[src/rtl/ctrl_fsm_if.sv]
// ---------------------------------------------------------------------------
// ctrl_fsm_if : bundle between the multi-cycle control sequencer and the
// single-cycle datapath.
//   op[5:0], zero           datapath -> controller (opcode, ALU zero flag)
//   RegDst .. pop, ALUOp    controller -> datapath control strobes
//   halt                    controller -> datapath PC/stack/pc_buff hold
//   halted, instr_count     controller status (HALT retired, retire count)
// master = controller side, slave = datapath side.
// ---------------------------------------------------------------------------
interface ctrl_fsm_if;
  logic [5:0]  op;
  logic        zero;
  logic        RegDst;
  logic        ALUSrc;
  logic        Mem2Reg;
  logic        MemRead;
  logic        MemWrite;
  logic        RegWrite;
  logic        PCSrc;
  logic        push;
  logic        pop;
  logic [4:0]  ALUOp;
  logic        halt;
  logic        halted;
  logic [15:0] instr_count;

  modport master (
    input  op, zero,
    output RegDst, ALUSrc, Mem2Reg, MemRead, MemWrite, RegWrite,
           PCSrc, push, pop, ALUOp, halt, halted, instr_count
  );

  modport slave (
    output op, zero,
    input  RegDst, ALUSrc, Mem2Reg, MemRead, MemWrite, RegWrite,
           PCSrc, push, pop, ALUOp, halt, halted, instr_count
  );
endinterface

[src/rtl/ctrl_fsm.sv]
// ---------------------------------------------------------------------------
// ctrl_fsm : multi-cycle control sequencer for the single-cycle datapath.
// Each instruction takes 2-4 controller cycles; halt stalls the PC on every
// non-final cycle. Outputs are Moore (state + latched opcode), registered at
// posedge so the datapath sees stable strobes on its negedge.
// Ports:
//   clk    in  clock (controller acts on posedge)
//   reset  in  synchronous, active-high reset
//   bus    ctrl_fsm_if.master : op/zero in; strobes, ALUOp, halt,
//          halted, instr_count out
// ---------------------------------------------------------------------------
module ctrl_fsm #(
  parameter logic [4:0] ALU_ADD = 5'b00000,
  parameter logic [4:0] ALU_SUB = 5'b00001
) (
  input  logic       clk,
  input  logic       reset,
  ctrl_fsm_if.master bus
);

  typedef enum logic [2:0] {
    S_START  = 3'd0,
    S_DECODE = 3'd1,
    S_EXEC   = 3'd2,
    S_MEM    = 3'd3,
    S_WB     = 3'd4,
    S_BR     = 3'd5,
    S_STOP   = 3'd6
  } state_e;

  typedef enum logic [3:0] {
    C_R, C_I, C_LW, C_SW, C_BEQ, C_BNE, C_CALL, C_RET, C_JMP, C_HALT, C_NOP
  } class_e;

  function automatic class_e f_class(input logic [5:0] o);
    class_e c;
    if (o[5:4] == 2'b00)      c = C_R;
    else if (o[5:4] == 2'b01) c = C_I;
    else begin
      case (o)
        6'b100000: c = C_LW;
        6'b100001: c = C_SW;
        6'b100010: c = C_BEQ;
        6'b100011: c = C_BNE;
        6'b100100: c = C_CALL;
        6'b100101: c = C_RET;
        6'b100110: c = C_JMP;
        6'b111111: c = C_HALT;
        default:   c = C_NOP;
      endcase
    end
    return c;
  endfunction

  state_e      r_state;
  logic [5:0]  r_ir_op;
  logic        r_taken;
  logic        r_boot;     // set while reset is held; keeps halt=1 in START
  logic [15:0] r_instr_count;

  state_e      w_nxt;
  class_e      w_cls;      // class of the latched opcode
  class_e      w_dec_cls;  // class of the live opcode, used only in DECODE
  logic        w_retire;
  logic        w_sel;
  logic        w_final;

  assign w_cls     = f_class(r_ir_op);
  assign w_dec_cls = f_class(bus.op);

  // State register
  always_ff @(posedge clk) begin
    if (reset) begin
      r_state       <= S_START;
      r_boot        <= 1'b1;
      r_ir_op       <= 6'd0;
      r_taken       <= 1'b0;
      r_instr_count <= 16'd0;
    end else begin
      r_state <= w_nxt;
      r_boot  <= 1'b0;
      if (r_state == S_DECODE) r_ir_op <= bus.op;
      if (r_state == S_EXEC)   r_taken <= bus.zero;
      if (w_retire)            r_instr_count <= r_instr_count + 16'd1;
    end
  end

  // Next-state logic; DECODE branches on the live opcode because the latch
  // only captures it on the edge leaving DECODE.
  always_comb begin
    w_nxt = r_state;
    case (r_state)
      S_START:  w_nxt = r_boot ? S_START : S_DECODE;
      S_DECODE: begin
        case (w_dec_cls)
          C_R, C_I, C_LW, C_SW, C_BEQ, C_BNE: w_nxt = S_EXEC;
          C_CALL, C_RET, C_JMP:               w_nxt = S_BR;
          C_HALT:                             w_nxt = S_STOP;
          default:                            w_nxt = S_WB;
        endcase
      end
      S_EXEC: begin
        case (w_cls)
          C_LW, C_SW:   w_nxt = S_MEM;
          C_BEQ, C_BNE: w_nxt = S_BR;
          default:      w_nxt = S_WB;
        endcase
      end
      S_MEM:        w_nxt = (w_cls == C_LW) ? S_WB : S_DECODE;
      S_WB, S_BR:   w_nxt = S_DECODE;
      S_STOP:       w_nxt = S_STOP;
      default:      w_nxt = S_START;
    endcase
  end

  // An instruction retires on the edge that enters its final state; STOP is
  // entered only from DECODE, so HALT counts exactly once.
  assign w_retire = (w_nxt == S_WB) || (w_nxt == S_BR) ||
                    ((r_state == S_EXEC) && (w_nxt == S_MEM) && (w_cls == C_SW)) ||
                    ((r_state == S_DECODE) && (w_nxt == S_STOP));

  assign w_sel   = (r_state == S_EXEC) || (r_state == S_MEM) ||
                   (r_state == S_WB)   || (r_state == S_BR);
  assign w_final = (r_state == S_WB) || (r_state == S_BR) ||
                   ((r_state == S_MEM) && (w_cls == C_SW));

  // Moore outputs
  always_comb begin
    bus.RegDst      = 1'b0;
    bus.ALUSrc      = 1'b0;
    bus.Mem2Reg     = 1'b0;
    bus.MemRead     = 1'b0;
    bus.MemWrite    = 1'b0;
    bus.RegWrite    = 1'b0;
    bus.PCSrc       = 1'b0;
    bus.push        = 1'b0;
    bus.pop         = 1'b0;
    bus.ALUOp       = 5'd0;
    bus.halt        = r_boot || !((r_state == S_START) || w_final);
    bus.halted      = (r_state == S_STOP);
    bus.instr_count = r_instr_count;

    if (w_sel) begin
      case (w_cls)
        C_R: begin
          bus.ALUOp  = {1'b0, r_ir_op[3:0]};
          bus.RegDst = 1'b1;
        end
        C_I: begin
          bus.ALUOp  = {1'b0, r_ir_op[3:0]};
          bus.ALUSrc = 1'b1;
        end
        C_LW, C_SW: begin
          bus.ALUOp  = ALU_ADD;
          bus.ALUSrc = 1'b1;
        end
        C_BEQ, C_BNE: bus.ALUOp = ALU_SUB;
        default: ;
      endcase
    end

    case (r_state)
      S_MEM: begin
        bus.MemRead  = (w_cls == C_LW);
        bus.MemWrite = (w_cls == C_SW);
      end
      S_WB: begin
        bus.RegWrite = (w_cls == C_R) || (w_cls == C_I) || (w_cls == C_LW);
        bus.Mem2Reg  = (w_cls == C_LW);
        bus.MemRead  = (w_cls == C_LW);
      end
      S_BR: begin
        bus.PCSrc = (w_cls == C_JMP) || (w_cls == C_CALL) ||
                    ((w_cls == C_BEQ) && r_taken) ||
                    ((w_cls == C_BNE) && !r_taken);
        bus.push  = (w_cls == C_CALL);
        bus.pop   = (w_cls == C_RET);
      end
      default: ;
    endcase
  end

endmodule

[src/flat_wrapper.sv]
// flat-port wrapper written by rule: the top's interface ports become plain ports
module ctrl_fsm_flat 
#(
  parameter logic [4:0] ALU_ADD = 5'b00000,
  parameter logic [4:0] ALU_SUB = 5'b00001
)
  (clk, reset, bus_op, bus_zero, bus_RegDst, bus_ALUSrc, bus_Mem2Reg, bus_MemRead, bus_MemWrite, bus_RegWrite, bus_PCSrc, bus_push, bus_pop, bus_ALUOp, bus_halt, bus_halted, bus_instr_count);
  ctrl_fsm_if bus_i ();
  input  logic clk;
  input  logic reset;
  input wire logic [$bits(bus_i.op)-1:0] bus_op;
  input wire logic [$bits(bus_i.zero)-1:0] bus_zero;
  output wire logic [$bits(bus_i.RegDst)-1:0] bus_RegDst;
  output wire logic [$bits(bus_i.ALUSrc)-1:0] bus_ALUSrc;
  output wire logic [$bits(bus_i.Mem2Reg)-1:0] bus_Mem2Reg;
  output wire logic [$bits(bus_i.MemRead)-1:0] bus_MemRead;
  output wire logic [$bits(bus_i.MemWrite)-1:0] bus_MemWrite;
  output wire logic [$bits(bus_i.RegWrite)-1:0] bus_RegWrite;
  output wire logic [$bits(bus_i.PCSrc)-1:0] bus_PCSrc;
  output wire logic [$bits(bus_i.push)-1:0] bus_push;
  output wire logic [$bits(bus_i.pop)-1:0] bus_pop;
  output wire logic [$bits(bus_i.ALUOp)-1:0] bus_ALUOp;
  output wire logic [$bits(bus_i.halt)-1:0] bus_halt;
  output wire logic [$bits(bus_i.halted)-1:0] bus_halted;
  output wire logic [$bits(bus_i.instr_count)-1:0] bus_instr_count;
  assign bus_i.op = bus_op;
  assign bus_i.zero = bus_zero;
  assign bus_RegDst = bus_i.RegDst;
  assign bus_ALUSrc = bus_i.ALUSrc;
  assign bus_Mem2Reg = bus_i.Mem2Reg;
  assign bus_MemRead = bus_i.MemRead;
  assign bus_MemWrite = bus_i.MemWrite;
  assign bus_RegWrite = bus_i.RegWrite;
  assign bus_PCSrc = bus_i.PCSrc;
  assign bus_push = bus_i.push;
  assign bus_pop = bus_i.pop;
  assign bus_ALUOp = bus_i.ALUOp;
  assign bus_halt = bus_i.halt;
  assign bus_halted = bus_i.halted;
  assign bus_instr_count = bus_i.instr_count;
  ctrl_fsm #(.ALU_ADD(ALU_ADD), .ALU_SUB(ALU_SUB)) u_core (.clk(clk), .reset(reset), .bus(bus_i));
endmodule
[config.mk]
export PLATFORM = ihp-sg13g2
export DESIGN_NAME = ctrl_fsm_flat
export DESIGN_NICKNAME = d
export VERILOG_FILES = /design/src/rtl/ctrl_fsm_if.sv /design/src/rtl/ctrl_fsm.sv /design/src/flat_wrapper.sv
export SDC_FILE = /design/constraint.sdc
export NUM_CORES = 1
export LEC_CHECK = 0
export BUFFER_PORTS_ARGS = -buffer_cell sg13g2_buf_1
export CAP_MARGIN = 20
export CORE_MARGIN = 20
export CORE_UTILIZATION = 61
export CTS_BUF_LIST = sg13g2_buf_4 sg13g2_buf_8
export CTS_CLUSTER_SIZE = 6
export DETAILED_ROUTE_END_ITERATION = 10
export PLACE_DENSITY = 0.88
export SYNTH_ARGS = -nofsm -noshare
export SYNTH_HDL_FRONTEND = slang
export SYNTH_SLANG_ARGS = --single-unit
[constraint.sdc]
create_clock -name clk -period 3.5 [get_ports clk]
set_input_delay 0.7 -clock clk [delete_from_list [all_inputs] [get_ports clk]]
set_output_delay 0.7 -clock clk [all_outputs]
set_load 0.01 [all_outputs]
==> out/metrics.cfg, run 1 <==
[status]
outcome=finished, final reports clean

[clock_network]
clock_latency_ps=200
cts.sinks=27
holdBufCountCts=0
cts_setup_buffers=0
cts_max_path_buffers=2
cts_tree=built
cts_inserted_buffers=5
cts_root_buf=buf_4
clk_pin_slew_worst_paths_ps=50
cts_max_level=2
post_cts_resized=0

[floorplanning]
core_area_mm2=0.00493
ios=41
dieHeight_um=113
die_area_mm2=0.0127
tap_cells=0
rows=18
initial_utilization=0.657
die_width_um=113

[yosys]
synth_cell_types=28
synth_seq_cells=27
synth_comb_area_leader=simple AND/OR/NAND/NOR gates
synthCells=224
yosysWarnings=1
yosysSeqAreaShare=0.408
synth_compound_area_frac=0.144
avgSynthCellArea_um2=14.5
synthSimpleGateAreaFrac=0.336
synth_mux_area_frac=0.0392
synthesis.area_mm2=0.00324
synth_xor_area_frac=0

[routing]
viasPerCell=5.94
wl_per_cell_um=20.3
drtIter0Drc=161
first_pass_iters=4
drcViolationCount=0
drtAntennaViolNets=0
num_vias=1752
finalWirelength_um=5980

[power]
total_power_w=0.000625
switching_share=0.193
power.density_mw_per_mm2=168
switchingPower_w=0.000121
pwr-share-seq=0.700
peakVddDrop_uv=2830
combPwrFrac=0.112
p_leak_nw=89.1
p_int_w=0.000505
clkPwrFrac=0.189

[layout]
final_common_cell=buf_1
final_layout_size_suffix_gt1_frac=0.0339
synthToLayoutAreaGrowth_pct=14.7
nNetsFinal=305
final_cell_mix=buf_1, nand2_1, dfrbpq_1, tiehi, a21oi_1
diodes=0

[sta]
slew_headroom=0.849
hold_violations=0
worst_slew_pin_slew_ps=378
post-route-min-period_ps=1890
grt_setup_unrepaired=no
worst_clock_skew_ps=4.92
setup_viol=0
slew_violations=0
clock.fmax_ghz=0.528
tns_ps=0
finalCritPeriodShare=0.541
drv_fanout=0

[grt]
grt_pass1_wl_um=9910
antenna_found_initial=0
overflow=0
grt_max_degree=9
grt_pass1_vias=1718
grt_usage=0.0684

[worst_setup_path]
cp_max_fo=4
worst-endpoint-arrival_ps=1190
reg2reg_depth=7
path_class=reg -> out
start_kind=flop
end_kind=primary output
crit_required_ps=2800

[placement]
port_buffers=39
gp_congestion=0.494
hpwl_um=4770

[min_path]
holdPathStages=2
hp-class=reg -> reg

[run]
cap_violations=0

power by group through the flow:
stage / Clock (W) / Sequential, W / Combinational, W
floorplan: 0 / 0.000440 / 0.0000581
global placement: 0 / 0.000443 / 0.0000669
detailed placement: 0 / 0.000443 / 0.0000681
CTS: 0.000122 / 0.000437 / 0.0000684
global route: 0.000131 / 0.000438 / 0.0000793
finish: 0.000118 / 0.000438 / 0.0000697
path summary, 6_finish.rpt:
path,to,startpoint,slack (ps)
worst max-delay path,bus_push,u_core.r_state[2],1610
worst min-delay path,u_core.r_ir_op[5],u_core.r_ir_op[5],330
worst max register to register,u_core.bus.instr_count[4],u_core.r_ir_op[5],1740
worst min register to register,u_core.r_ir_op[5],u_core.r_ir_op[5],330
layout make-up:
cell class / instances / area, um^2
tie cells: 28 / 203
flip-flops and latches: 27 / 1320
repair buffers: 53 / 385
clock buffers: 5 / 72.6
clock inverters: 1 / 5.44
fillers: 240 / 1220
inverters: 8 / 43.5
multi-input cells: 173 / 1680
worst max-delay path, stage by stage (launching register included):
cell	delay, ps
dfrbpq_1	200
inv_1	90
nor2_1	160
nand4_1	180
nor3_1	140
nor2b_1	120
buf_1	100
registers in the layout, summed over array words and instances (netlist names):
register / cells
u_core.r_ir_op: 6
u_core.r_state: 3
u_core.r_boot: 1
u_core.r_taken: 1
u_core.bus.instr_count: 16
cell usage after synthesis:
| cell | instances | area (um^2) |
|---|---|---|
| a21oi_1 | 23 | 209 |
| a221oi_1 | 3 | 43.5 |
| a22oi_1 | 4 | 43.4 |
| and2_1 | 6 | 54.4 |
| and3_1 | 2 | 25.4 |
| and4_1 | 4 | 58.1 |
| buf_1 | 6 | 43.5 |
| buf_2 | 2 | 18.1 |
| buf_4 | 3 | 43.5 |
| buf_8 | 3 | 70.8 |
| dfrbpq_1 | 27 | 1320 |
| inv_1 | 8 | 43.5 |
| mux2_1 | 7 | 127 |
| nand2_1 | 30 | 218 |
| nand2b_2 | 1 | 14.5 |
| nand3_1 | 3 | 27.2 |
| nand4_1 | 13 | 142 |
| nor2_1 | 21 | 152 |
| nor2_2 | 2 | 21.8 |
| nor2b_1 | 9 | 81.6 |
| nor2b_2 | 1 | 12.7 |
| nor3_1 | 11 | 99.8 |
| nor4_1 | 3 | 32.7 |
| nor4_2 | 1 | 21.8 |
| o21ai_1 | 19 | 172 |
| or3_1 | 10 | 127 |
| tiehi | 1 | 7.26 |
| tielo | 1 | 7.26 |
per-stage QoR:
stage          instances  instance area (um^2)   util  worst slack (ps)  hold slack [ps]
3_3_place_gp         289                  3640  0.738              1590              308
6_report             295                  3720  0.753              1610              326
5_1_grt              295                  3720  0.753              1490              345
4_1_cts              295                  3720  0.753              1620              323
3_5_place_dp         289                  3640  0.738              1550              309
2_1_floorplan        250                  3430      -              1930              307
metal layers:
layer   GRT usage  wire [um]  vias to the layer above  share of wire
Metal1          -          -                      924              -
Metal2      0.170       3060                      778           0.51
Metal3      0.109       2720                       50           0.45
Metal4    0.00154        205                        0          0.034
Metal5          0          0                        -              0
cell families after synthesis:
logic type | Yosys count
buffers and inverters | 22
AND/OR/NAND/NOR | 117
multiplexers | 7
AO/OA/AOI/OAI | 49
other | 2
flip-flops | 27
Power figures use the tool's default switching activity.
==> run 2, diff against run 1 <==
Settings changed: CORE_UTILIZATION 61 to 57, PLACE_DENSITY 0.88 to 0.83.
Clock period 3.5 ns to 2 ns, I/O delays scaled along.
==> out/metrics.cfg, run 2 (same netlist as run 1, synthesis figures left out) <==
[status]
outcome=finished, final reports clean

[worst_setup_path]
worst-endpoint-arrival_ps=1330  ; +140 ps
crit_path_cell_trace=buf_1 -> nand2b_2 -> nor4_2 -> and4_1 -> o21ai_1 -> buf_1
max_stage_delay_ps=250  ; +50 ps
cp_common_cell=buf_1
start_kind=flop
cpMaxStageDelayCell=nor4_2
path_class=reg -> out
end_kind=primary output
cp_max_fo=6  ; +2
critPathBufInv=2  ; unchanged
cp_top_family=simple AND/OR/NAND/NOR gates
crit_required_ps=1600  ; -1200 ps

[layout]
synthToLayoutAreaGrowth_pct=14.9
num-fill-cells=288  ; +20%
final_cells=296  ; +0.34%
final_cell_mix=buf_1, nand2_1, dfrbpq_1, tiehi, a21oi_1
final_layout_size_suffix_gt1_frac=0.0338  ; -0.000115
largest_register_ff_count=16  ; unchanged
final_common_cell=buf_1
diodes=0  ; unchanged
nNetsFinal=306  ; +0.33%

[clock_network]
cts.sinks=27  ; unchanged
clk_pin_slew_worst_paths_ps=50  ; about the same
cts_max_level=2  ; unchanged
cts_inserted_buffers=5  ; unchanged
holdBufCountCts=0  ; unchanged
cts_setup_buffers=0  ; unchanged
post_cts_resized=0  ; unchanged
cts_root_buf=buf_4
cts_tree=built
cts_max_path_buffers=2  ; unchanged
clock_latency_ps=190  ; about the same

[sta]
hold_violations=0  ; unchanged
drv_fanout=0  ; unchanged
tns_ps=0  ; unchanged
post-route-min-period_ps=1730
setup_viol=0  ; unchanged
slew_violations=0  ; unchanged
finalCritPeriodShare=0.863
worst_clock_skew_ps=6.87  ; +1.95 ps
clock.fmax_ghz=0.579
worst_slew_pin_slew_ps=393  ; +14.9 ps
grt_setup_unrepaired=no
worst_hold_slack_ps=324  ; -2.42 ps
slew_headroom=0.843  ; -0.00593

[grt]
overflow=0  ; unchanged
grt_max_degree=9  ; unchanged
grt_pass1_wl_um=10500  ; +6.3%
grt_usage=0.0680  ; -0.000367
antenna_found_initial=0  ; unchanged
grt_pass1_vias=1704  ; -0.81%

[floorplanning]
die_width_um=115  ; +2.2%
ios=41  ; unchanged
tap_cells=0  ; unchanged
initial_utilization=0.603  ; -0.0545
die_area_mm2=0.0133  ; +4.5%
rows=19  ; +1
core_area_mm2=0.00538  ; +9.1%
dieHeight_um=115  ; +2.2%

[power]
peakVddDrop_uv=2200  ; -22%
p_leak_nw=114  ; +29%
power.density_mw_per_mm2=295  ; +75%
total_power_w=0.00110  ; +75%

[placement]
hpwl_um=5160  ; +8.2%
gp_congestion=0.521  ; +5.4%
placed_cells=290  ; +0.35%
port_buffers=39  ; unchanged

[routing]
drtAntennaViolNets=0  ; unchanged
first_pass_iters=4  ; unchanged
drcViolationCount=0  ; unchanged
viasPerCell=5.89  ; -0.85%
drtIter0Drc=92  ; -43%
num_vias=1743  ; -0.51%
finalWirelength_um=6420  ; +7.3%
wl_per_cell_um=21.7  ; +6.9%

[min_path]
hp-class=reg -> reg

[run]
cap_violations=0  ; unchanged

run 2: cell types whose count changed in the layout (fill, tap and decap cells not counted):
cell / delta
buf_1: +1
run 2: area by class of cell:
class	count	area, um^2	share of cell area
clock buffers	5	72.6	0.0195
repair buffers	54	392	0.105
clock inverters	1	5.44	0.00146
multi-input cells	173	1680	0.452
tie cells	28	203	0.0546
inverters	8	43.5	0.0117
flip-flops and latches	27	1320	0.355
run 2: final timing paths:
| check | from | endpoint | slack, ps | cells past startpoint |
|---|---|---|---|---|
| max | u_core.r_ir_op[5] | bus_halt | 270 | 6 |
| min | u_core.bus.instr_count[15] | u_core.bus.instr_count[15] | 320 | 2 |
| max reg2reg | u_core.r_ir_op[5] | u_core.bus.instr_count[7] | 440 | 6 |
| min reg2reg | u_core.bus.instr_count[15] | u_core.bus.instr_count[15] | 320 | 2 |
run 2: metrics by stage:
stage,setup slack [ps],util,instance area (um^2)
after floorplan,733,-,3430
after global placement,540,0.678,3650
after detailed placement,491,0.678,3650
after CTS,272,0.692,3720
after global routing,179,0.692,3720
final,274,0.692,3720
run 2: power by group:
group	switching, W	internal [W]
registers	0.0000150	0.000751
clock network	0.000111	0.0000940
logic	0.0000869	0.0000384
run 2: metal layers:
metal | vias up | global-route usage | wire, um
Metal1 | 930 | - | -
Metal2 | 778 | 0.182 | 3520
Metal3 | 32 | 0.101 | 2730
Metal4 | 3 | 0 | 149
Metal5 | - | 0 | 21
run 2: worst register-to-register path, stage delays in order, from the launching register on:
cell and delay [ps]:
dfrbpq_1 230, buf_1 170, nand2b_2 80, nor4_2 250
a22oi_1 300, o21ai_1 210, mux2_1 200
==> run 3, diff against run 2 <==
==> constraint.sdc (replaced) <==
create_clock -name clk -period 2 [get_ports clk]
set_input_delay 0.2 -clock clk [delete_from_list [all_inputs] [get_ports clk]]
set_output_delay 0.2 -clock clk [all_outputs]
set_load 0.01 [all_outputs]
==> out/metrics.cfg, run 3 (same netlist as run 1, synthesis figures left out) <==
[status]
outcome=finished, final reports clean

[routing]
wl_per_cell_um=21.3  ; -1.9%
drcViolationCount=0  ; unchanged
first_pass_iters=4  ; unchanged
num_vias=1745  ; +0.11%
wl_metal3_um=2810  ; +3.1%
viasPerCell=5.92  ; +0.45%
metal4_length_um=169  ; +13%
finalWirelength_um=6270  ; -2.3%
wl_metal2_um=3280  ; -6.8%
drtIter0Drc=176  ; +91%
drtAntennaViolNets=0  ; unchanged

[clock_network]
cts_root_buf=buf_4
cts_max_level=2  ; unchanged
clk_pin_slew_worst_paths_ps=50  ; about the same
cts_inserted_buffers=5  ; unchanged
cts_tree=built
clock_latency_ps=200  ; about the same
cts.sinks=27  ; unchanged
post_cts_resized=0  ; unchanged
cts_setup_buffers=0  ; unchanged
cts_max_path_buffers=2  ; unchanged
holdBufCountCts=0  ; unchanged

[sta]
worst_hold_slack_ps=188  ; -136 ps
slew_headroom=0.844  ; about the same
setup_viol=0  ; unchanged
finalCritPeriodShare=0.817  ; -0.0459
hold_violations=0  ; unchanged
grt_setup_unrepaired=no
clock.fmax_ghz=0.612  ; +5.6%
tns_ps=0  ; unchanged
slew_violations=0  ; unchanged
setup_slack_ps=366  ; +91.8 ps
worst_slew_pin_slew_ps=392  ; -0.412 ps
worst_clock_skew_ps=8.85  ; +1.98 ps
drv_fanout=0  ; unchanged
post-route-min-period_ps=1630  ; -91.8 ps

[grt]
grt_pass1_wl_um=10500  ; -0.62%
antenna_found_initial=0  ; unchanged
overflow=0  ; unchanged
grt_max_degree=9  ; unchanged
grt_pass1_vias=1725  ; +1.2%
grt_usage=0.0672  ; -0.000831

[floorplanning]
die_area_mm2=0.0133  ; unchanged
core_area_mm2=0.00538  ; unchanged
dieHeight_um=115  ; unchanged
die_width_um=115  ; unchanged
initial_utilization=0.603  ; unchanged
rows=19  ; unchanged
ios=41  ; unchanged
tap_cells=0  ; unchanged

[placement]
gp_congestion=0.524  ; +0.50%
hpwl_um=4950  ; -4.2%
port_buffers=39  ; unchanged
pre_cts_ws_ps=402  ; -88.8 ps

[min_path]
hp-class=in -> reg

[worst_setup_path]
worst-endpoint-arrival_ps=1700  ; +370 ps
cpMaxStageDelayCell=a221oi_1
end_kind=flop
cp_top_family=compound AO/OA/AOI/OAI gates
crit_required_ps=2070  ; +470 ps
critPathBufInv=2  ; unchanged
start_kind=flop
cp_common_cell=buf_1
cp_max_fo=8  ; +2
max_stage_delay_ps=390  ; +140 ps
crit_path_cell_trace=buf_1 -> nand4_1 -> a221oi_1 -> buf_1 -> o21ai_1 -> a21oi_1
path_class=reg -> reg

[power]
peakVddDrop_uv=3590  ; +63%
p_leak_nw=116  ; +1.3%
power.density_mw_per_mm2=295  ; +0.29%

[layout]
largest_register_ff_count=16  ; unchanged
diodes=0  ; unchanged
final_common_cell=buf_1
final_layout_size_suffix_gt1_frac=0.0339  ; +0.000115
synthToLayoutAreaGrowth_pct=14.7
final_cell_mix=buf_1, nand2_1, dfrbpq_1, tiehi, a21oi_1
nNetsFinal=305  ; -0.33%

[run]
cap_violations=0  ; unchanged

-- run 3: cell count changes in the layout (fill, tap and decap cells not counted) --
cell   before  now
buf_1      54   53
-- run 3: worst paths after layout --
check	endpoint	startpoint	slack, ps	cells past startpoint
max	u_core.bus.instr_count[5]	u_core.r_ir_op[5]	370	6
min	u_core.r_ir_op[1]	bus_op[1]	190	3
max reg2reg	u_core.bus.instr_count[5]	u_core.r_ir_op[5]	370	6
min reg2reg	u_core.bus.instr_count[15]	u_core.bus.instr_count[15]	320	2
-- run 3: worst register-to-register path, stage delays in order (launching register included) --
cell      delay (ps)
dfrbpq_1         240
buf_1            150
nand4_1          300
a221oi_1         390
buf_1            240
o21ai_1          110
a21oi_1           80
-- run 3: power by group --
| group | switching (W) | internal, W |
|---|---|---|
| clock network | 0.000114 | 0.0000941 |
| logic | 0.0000851 | 0.0000380 |
| registers | 0.0000157 | 0.000751 |
-- run 3: through the flow --
step | instances | total power [W] | util | instance area, um^2
floorplan | 250 | 0.000872 | - | 3430
global route | 295 | 0.00114 | 0.691 | 3720
global placement | 289 | 0.000894 | 0.676 | 3640
detailed placement | 289 | 0.000898 | 0.676 | 3640
finish | 295 | 0.00110 | 0.691 | 3720
CTS | 295 | 0.00110 | 0.691 | 3720
-- run 3: per-layer routing --
metal	up-vias	track usage	part of all wire
Metal1	927	-	-
Metal2	779	0.175	0.52
Metal3	37	0.102	0.45
Metal4	2	0.000352	0.027
Metal5	-	0	0.0018
-- run 3: area by class of cell --
class                   count  area (um^2)
multi-input cells         173         1680
fillers                   273         1660
flip-flops and latches     27         1320
repair buffers             53          385
tie cells                  28          203
clock buffers               5         72.6
inverters                   8         43.5
clock inverters             1         5.44
